--- src/rtl/spi_master.sv ---
// Byte-wide mode-0 SPI master, MSB first, full duplex, with start/busy/done host handshake.
// sclk is produced by an internal divider; every output is a registered flop.
module spi_master #(
    parameter int DATA_WIDTH = 8,
    parameter int CLK_DIV    = 2
) (
    input  logic                  clk,
    input  logic                  reset,
    input  logic                  start,
    input  logic [DATA_WIDTH-1:0] tx_data,
    output logic [DATA_WIDTH-1:0] rx_data,
    output logic                  busy,
    output logic                  done,
    output logic                  sclk,
    output logic                  cs,
    output logic                  mosi,
    input  logic                  miso
);

    localparam int DIV_W = (CLK_DIV > 1) ? $clog2(CLK_DIV) : 1;
    localparam int CNT_W = (DATA_WIDTH > 1) ? $clog2(DATA_WIDTH) : 1;
    localparam logic [DIV_W-1:0] DIV_LAST = DIV_W'(CLK_DIV - 1);
    localparam logic [CNT_W-1:0] BIT_LAST = CNT_W'(DATA_WIDTH - 1);

    typedef enum logic [2:0] {IDLE, SETUP, HIGH, LOW, HOLD} spiState;

    spiState               state;
    logic [DIV_W-1:0]      divCnt;
    logic [CNT_W-1:0]      bitCnt;
    logic [DATA_WIDTH-1:0] txShift;
    logic [DATA_WIDTH-1:0] rxShift;
    logic                  phaseEnd;

    assign phaseEnd = (divCnt == DIV_LAST);

    always_ff @(posedge clk or posedge reset) begin
        if (reset) begin
            state   <= IDLE;
            divCnt  <= '0;
            bitCnt  <= '0;
            txShift <= '0;
            rxShift <= '0;
            rx_data <= '0;
            busy    <= 1'b0;
            done    <= 1'b0;
            sclk    <= 1'b0;
            cs      <= 1'b1;
            mosi    <= 1'b0;
        end else begin
            done <= 1'b0;
            if (state != IDLE)
                divCnt <= phaseEnd ? '0 : divCnt + 1'b1;

            case (state)
                IDLE: begin
                    // NOTE: done is still high in the cycle after completion; gating on it
                    // keeps a held start from re-launching until the following cycle.
                    if (start && !done) begin
                        txShift <= tx_data;
                        mosi    <= tx_data[DATA_WIDTH-1];
                        cs      <= 1'b0;
                        busy    <= 1'b1;
                        bitCnt  <= '0;
                        divCnt  <= '0;
                        state   <= SETUP;
                    end
                end
                SETUP, LOW: begin
                    if (phaseEnd) begin
                        sclk    <= 1'b1;
                        rxShift <= {rxShift[DATA_WIDTH-2:0], miso};
                        state   <= HIGH;
                    end
                end
                HIGH: begin
                    if (phaseEnd) begin
                        sclk <= 1'b0;
                        if (bitCnt == BIT_LAST) begin
                            state <= HOLD;
                        end else begin
                            bitCnt  <= bitCnt + 1'b1;
                            txShift <= txShift << 1;
                            mosi    <= txShift[DATA_WIDTH-2];
                            state   <= LOW;
                        end
                    end
                end
                HOLD: begin
                    if (phaseEnd) begin
                        cs      <= 1'b1;
                        rx_data <= rxShift;
                        done    <= 1'b1;
                        busy    <= 1'b0;
                        state   <= IDLE;
                    end
                end
                default: state <= IDLE;
            endcase
        end
    end

endmodule

--- config.mk ---
export PLATFORM = asap7
export DESIGN_NAME = spi_master
export DESIGN_NICKNAME = d
export VERILOG_FILES = /design/src/rtl/spi_master.sv
export SDC_FILE = /design/constraint.sdc
export NUM_CORES = 1
export LEC_CHECK = 0
export ABC_AREA = 1
export BUFFER_PORTS_ARGS = -buffer_cell BUFx3_ASAP7_75t_R
export CORE_MARGIN = 2
export CORE_UTILIZATION = 58
export CORNER = TC
export DETAILED_ROUTE_END_ITERATION = 12
export GPL_TIMING_DRIVEN = 0
export MAX_ROUTING_LAYER = M5
export PLACE_DENSITY = 0.79
export SYNTH_ARGS = -nofsm -noshare
export SYNTH_HDL_FRONTEND = slang
export SYNTH_SLANG_ARGS = --single-unit
--- constraint.sdc ---
# times in ps, capacitances in fF
create_clock -name clk -period 270 [get_ports clk]
set_input_delay 54 -clock clk [delete_from_list [all_inputs] [get_ports clk]]
set_output_delay 54 -clock clk [all_outputs]
set_load 0.5 [all_outputs]
==> results of run 1 <==
[sequential cells by signal, indices dropped and copies added (netlist names)]
| name | cells |
|---|---|
| done | 1 |
| rxShift | 8 |
| mosi | 1 |
| sclk | 1 |
| rx_data | 8 |
| divCnt | 1 |
| busy | 1 |
| state | 3 |
| txShift | 7 |
| bitCnt | 3 |
| cs | 1 |
[timing repair]
action	in CTS	in global routing
setup endpoints to repair	0	15
setup buffers	0	2
resized for setup	0	0
[critical path: cells and delay by family (launching register included)]
kind	cells	cell delay, ps
AO/OA/AOI/OAI	1	22
buffers and inverters	1	33
flip-flops	1	96
AND/OR/NAND/NOR	3	89
[path summary, 6_finish.rpt]
path,endpoint,depth (start not counted)
max in group asynchronous,cs,4
hold / removal,rx_data[4],2
hold reg to reg,rxShift[7],1
min in group clk,rxShift[0],2
setup / recovery,rx_data[2],5
setup reg to reg,rx_data[2],5
[cell families (layout without fill, tap and decap cells)]
logic type | count (synthesis) | in the layout | synth area share [%]
buffers and inverters | 43 | 79 | 10.39
AOI/OAI and AO/OA | 55 | 55 | 21.15
DFF | 35 | 35 | 47.05
other | 1 | 35 | 0.1551
and+or+nand+nor | 57 | 57 | 21.25
[placed cells by master (no fill, tap or decap)]
cell type	n
DFFASRHQNx1	35
TIEHIx1	35
BUFx2	6
AO21x2	8
AND2x2	3
OA21x2	11
OAI21x1	29
BUFx6f	9
BUFx3	26
INVx1	32
OR3x1	4
AO21x1	6
NAND3x1	1
INVx3	1
AOI21x1	1
BUFx12f	1
NOR2x1	19
INVx4	2
NAND2x2	6
NAND3x2	2
NAND2x1	18
NOR2x2	3
BUFx10	2
OR2x2	1
[layout make-up]
cell class	count	area [sq um]
clock inverters	1	0.08748
flip-flops and latches	35	13.27
fillers	265	12.10
tie cells	35	1.531
clock buffers	7	0.6415
well taps	50	1.458
repair buffers	28	2.683
plain buffers	9	1.371
inverters	34	1.560
multi-input cells	112	11.96
[power breakdown]
part / internal, mW / total (mW) / switching (mW) / leakage (nW)
clock network: 0.0397 / 0.0933 / 0.0536 / 0.819
registers: 0.197 / 0.236 / 0.0395 / 5.65
logic: 0.178 / 0.416 / 0.238 / 18.8
[synth_stat cells (all sizes together)]
library cell,count,area share [%]
DFFASRHQN,35,47
NAND3,3,2.6
AOI21,1,0.41
OA21,11,4.0
TIEHI,1,0.16
NAND2,24,8.7
AO21,14,4.8
BUF,9,4.9
INV,34,5.5
AND2,3,0.93
OR2,1,0.31
OR3,4,1.2
NOR2,22,7.4
OAI21,29,12
[layer usage]
layer  share of wire (%)  global-route usage, %
M7                     0                      -
M6                     0                      -
M5                   2.7                  1.180
M4                   7.2                  1.673
M3                    46                  8.369
M2                    43                  11.38
[through the flow]
stage / hold WS [ps] / power [mW] / instances / instance area [sq um] / util, %
after floorplan: 54.78 / 0.6108 / 225 / 29.68 / -
after global placement: 57.13 / 0.6510 / 299 / 33.24 / 71.25
after detailed placement: 58.80 / 0.6538 / 299 / 33.24 / 71.25
after CTS: 13.39 / 0.7441 / 307 / 33.97 / 72.81
after global routing: 2.892 / 0.7778 / 311 / 34.55 / 74.06
final: 6.170 / 0.7458 / 311 / 34.55 / 74.06
==> impl_results.md, run 1 <==
- Status: complete, no violations
- CTS H-Tree Depth: 2
- Final Hold Violating Endpoints: 0
- Crit-path slowest cell: DFFASRHQNx1
- Total CTS buffers: 5
- Routed length per instance: around 1.4 microns
- Wl on M2: 193 microns
- Final setup viols: 0
- WP data arrival: 297 ps
- Cts hold-fix bufs: 0
- Clk Latency, worst-skew pair: 53 ps
- Maximum root-to-sink buffer count: 2
- Largest net degree at the start of global routing: 36
- Routability cong.: 0.5861
- Post-DP HPWL: around 330 microns
- Vias in the first global route: 1,539
- Crit path time final: 260.2 ps
- Share of cells above drive strength 1: 31.03%
- Clk sinks: 35
- Worst Setup Start Kind: flop
- Library cells used by synthesis: 22
- Final setup margin: 9.800 ps
- Dpl ws: 9.801 ps
- Crit. End Element: flop
- WS Path Type: reg -> reg
- Post-DR vias/cell: 5.666
- Period utilisation layout: 96.37%
- Die Width: between 10 and 15 microns
- Worst setup startpoint: state[1]
- Mean Syn Cell Area: ~0.15 sq um
- Area grow syn2layout: 22.54%
- DR WL M3: 205 microns
- R2r setup slk: approximately 10 ps
- GRT Util Overall: 6.021%
- ANT cells: 0
- DRT iter0 DRCs: 38
- Crit path max fanout: 10
- Rel. slew slack: about 75%
- CTS root buf: BUFx2
- Remaining DRCs: 0
- Vert. Die Dim: between 10 and 15 microns
- Port Buffers: 24
- Total die area: around 120 sq um
- RSZ-0062 raised after global routing: false
- CP peak stage delay: 96 ps
- Fmax: roughly 3800 MHz
- Standby leakage power: 25.32 nW
- Initial Util: between 60% and 70%
- Seq/Total Area, Yosys: between 40% and 50%
- First-pass GRT wire length: 733 microns
- Cell Pwr Density: 21,580 nW/um^2
- Layout Skew: 4.858 ps
- Top-level I/O count: 25
- M4 wire len: 32 microns
- Core area: 46.66 sq um
- DR vias: 1,762
- Hold Crit Class: in -> async
- CTS tree: done
- WL final: 444 microns
- Max VDD drop: 6033 uV
- Worst Tran Pin Value: 81.04 ps
- Post-route antenna net violation count: 0
- Yosys warnings: 1
- DRT Pass-1 Iters: 2
- Fin nets: roughly 270
- Core Rows: 25
- Remaining Overflow, GRT: 0
- Critical Path, Cell by Cell: NAND2x2 > NOR2x2 > NAND2x2 > BUFx6f > AO21x2
- Max-slew violation count: 0
- RR Startpoint: state[1]
- Reg clk slew, reported paths: between 30 and 40 ps
- Synthesized cell area: between 20 and 30 sq um
- Critical Path Most Common Cell: NAND2x2
- Yosys reg bits: 35
- Setup TNS: 0 ps
- Req. time, crit path: 307 ps
- Max_cap viols: 0
- Synth Instances: 191
(Power assumes the default switching activity.)
==> run 2, diff against run 1 <==
--- a/config.mk
+++ b/config.mk
@@ -13,7 +13,7 @@
 export DETAILED_ROUTE_END_ITERATION = 12
 export GPL_TIMING_DRIVEN = 0
 export MAX_ROUTING_LAYER = M5
-export PLACE_DENSITY = 0.79
+export PLACE_DENSITY = 0.81
 export SYNTH_ARGS = -nofsm -noshare
 export SYNTH_HDL_FRONTEND = slang
 export SYNTH_SLANG_ARGS = --single-unit
==> impl_results.md, run 2 (synthesized netlist as in run 1, its figures left out) <==
- Max_cap viols: 0
- Crit Reg-Reg Endpoint: txShift[3]
- Crit path depth: 7
- Share of cells above drive strength 1: 29.96%
- Vert. Die Dim: approximately 11 microns
- Critical Path Most Common Cell: OAI21x1
- Remaining DRCs: 0
- Area grow syn2layout: 20.47%
- CTS root buf: BUFx2
- DR vias: between 1,500 and 2,000
- Fmax: 4041 MHz
- Clk sinks: 35
- Rel. slew slack: 6.076%
- Crit path max-delay family: flip-flops
- Max VDD drop: approximately 4700 uV
- CTS H-Tree Depth: 2
- Worst Tran Pin Value: 300.6 ps
- Area after DPL: 33.24 sq um
- Reg clk slew, reported paths: 30 ps
- R2R depth: 7
- Clk Latency, worst-skew pair: 50 ps
- CP Capture Point: txShift[3]
- Biggest regs: rxShift x8, rx_data x8, txShift x7
- Critical Path, Cell by Cell: NOR2x1 > NAND2x1 > INVx1 > OAI21x1 > NAND2x2 > BUFx12f > OAI21x1
- Total CTS buffers: 5
- WHS Path Cells: 2
- Post-DR vias/cell: 5.694
- R2r setup slk: 23 ps
- CP peak stage delay: approximately 74 ps
- Max-slew violation count: 0
- Remaining Overflow, GRT: 0
- Top-level I/O count: 25
- Post-route antenna net violation count: 0
- Fin area: roughly 34 sq um
- DRT iter0 DRCs: 24
- Crit-path slowest cell: DFFASRHQNx1
- Crit path time final: ~250 ps
- Crit. End Element: flop
- Crit path max fanout: 10
- Initial Util: 60.44%
- Core Rows: 25
- Worst Setup Start Kind: flop
- Dpl ws: 5.750 ps
- Layout Skew: 5.127 ps
- Largest net degree at the start of global routing: 36
- Vias in the first global route: between 1,500 and 2,000
- Setup TNS: 0 ps
- Hold Crit Class: in -> reg
- WL final: 448 microns
- RSZ-0062 raised after global routing: false
- Standby leakage power: approximately 25 nW
- Post-DP HPWL: between 300 and 400 microns
- ANT cells: 0
- Status: complete, no violations
- First-pass GRT wire length: approximately 760 microns
- Core area: between 40 and 50 sq um
- Buf/Inv on CP: 2
- Highest-count cells in the layout ignoring fill and taps: 35 x DFFASRHQNx1, 35 x TIEHIx1, 32 x INVx1, 29 x OAI21x1, 25 x BUFx3
- GRT Util Overall: 6.220%
- Final setup margin: 22.52 ps
- DRT Pass-1 Iters: 3
- RR Startpoint: bitCnt[0]
- Routed length per instance: 1.459 microns
- Fin nets: 270
- Cell Pwr Density: 21,370 nW/um^2
- Port Buffers: 24
- Total die area: about 120 sq um
- Maximum root-to-sink buffer count: 2
- Worst setup startpoint: bitCnt[0]
- CTS tree: done
- Period utilisation layout: 91.66%
- Final Hold Violating Endpoints: 0
- Req. time, crit path: 302 ps
- Final setup viols: 0
- WP data arrival: 279 ps
- WS Path Type: reg -> reg
- Routability cong.: between 0.6 and 0.7
- Fin Hold WS: 19.42 ps
- Die Width: between 10 and 15 microns
## run 2: changes by cell type in the layout (fill, tap and decap cells not counted), sizes merged
| cell | before | now |
|---|---|---|
| BUF | 44 | 41 |
| INV | 35 | 34 |
## run 2: cell type report
cell class | count | area, sq um
clock buffer | 6 | 0.4374
timing repair buffer | 26 | 2.391
fill | 256 | 12.68
inverter | 34 | 1.560
buffer | 9 | 1.371
tie | 35 | 1.531
sequential | 35 | 13.27
tap | 50 | 1.458
multi-input combinational | 112 | 11.96
## run 2: per-layer routing
layer	share of wire [%]	wire length (microns)	track usage, %
M7	0	0	-
M6	0	0	-
M5	4.2	19	1.788
M4	9.4	42	1.969
M3	51	229	10.02
M2	35	156	9.430
## run 2: worst min path at each step
stage | start | to
2_1_floorplan | cs | cs
3_3_place_gp | cs | cs
3_5_place_dp | cs | cs
4_1_cts | miso | rxShift[0]
5_1_grt | miso | rxShift[0]
6_report | miso | rxShift[0]
## run 2: where the power goes
part	leakage, nW	switching (mW)	internal [mW]	total (mW)
sequential	5.65	0.0341	0.197	0.231
clock	0.409	0.0456	0.0227	0.0682
combinational	18.4	0.248	0.179	0.426
total	24.5	0.327	0.399	0.726
## run 2: metrics by stage
stage	cells	power [mW]	util, %
global placement	299	0.6525	71.25
CTS	306	0.7226	72.50
global route	307	0.7524	72.81
floorplan	225	0.6108	-
detailed placement	299	0.6571	71.25
finish	307	0.7260	72.81
## run 2: worst register-to-register path, stage by stage (launching register included)
cell and delay [ps]:
DFFASRHQNx1 74, NOR2x1 28, NAND2x1 22, INVx1 23, OAI21x1 22, NAND2x2 18, BUFx12f 26, OAI21x1 16
## run 2: what timing repair did
item | in CTS | in global routing
gates cloned | 0 | 0
hold buffers | 0 | 0
gates resized for setup | 0 | 0
setup endpoints to repair | 1 | 6
setup buffers | 1 | 1
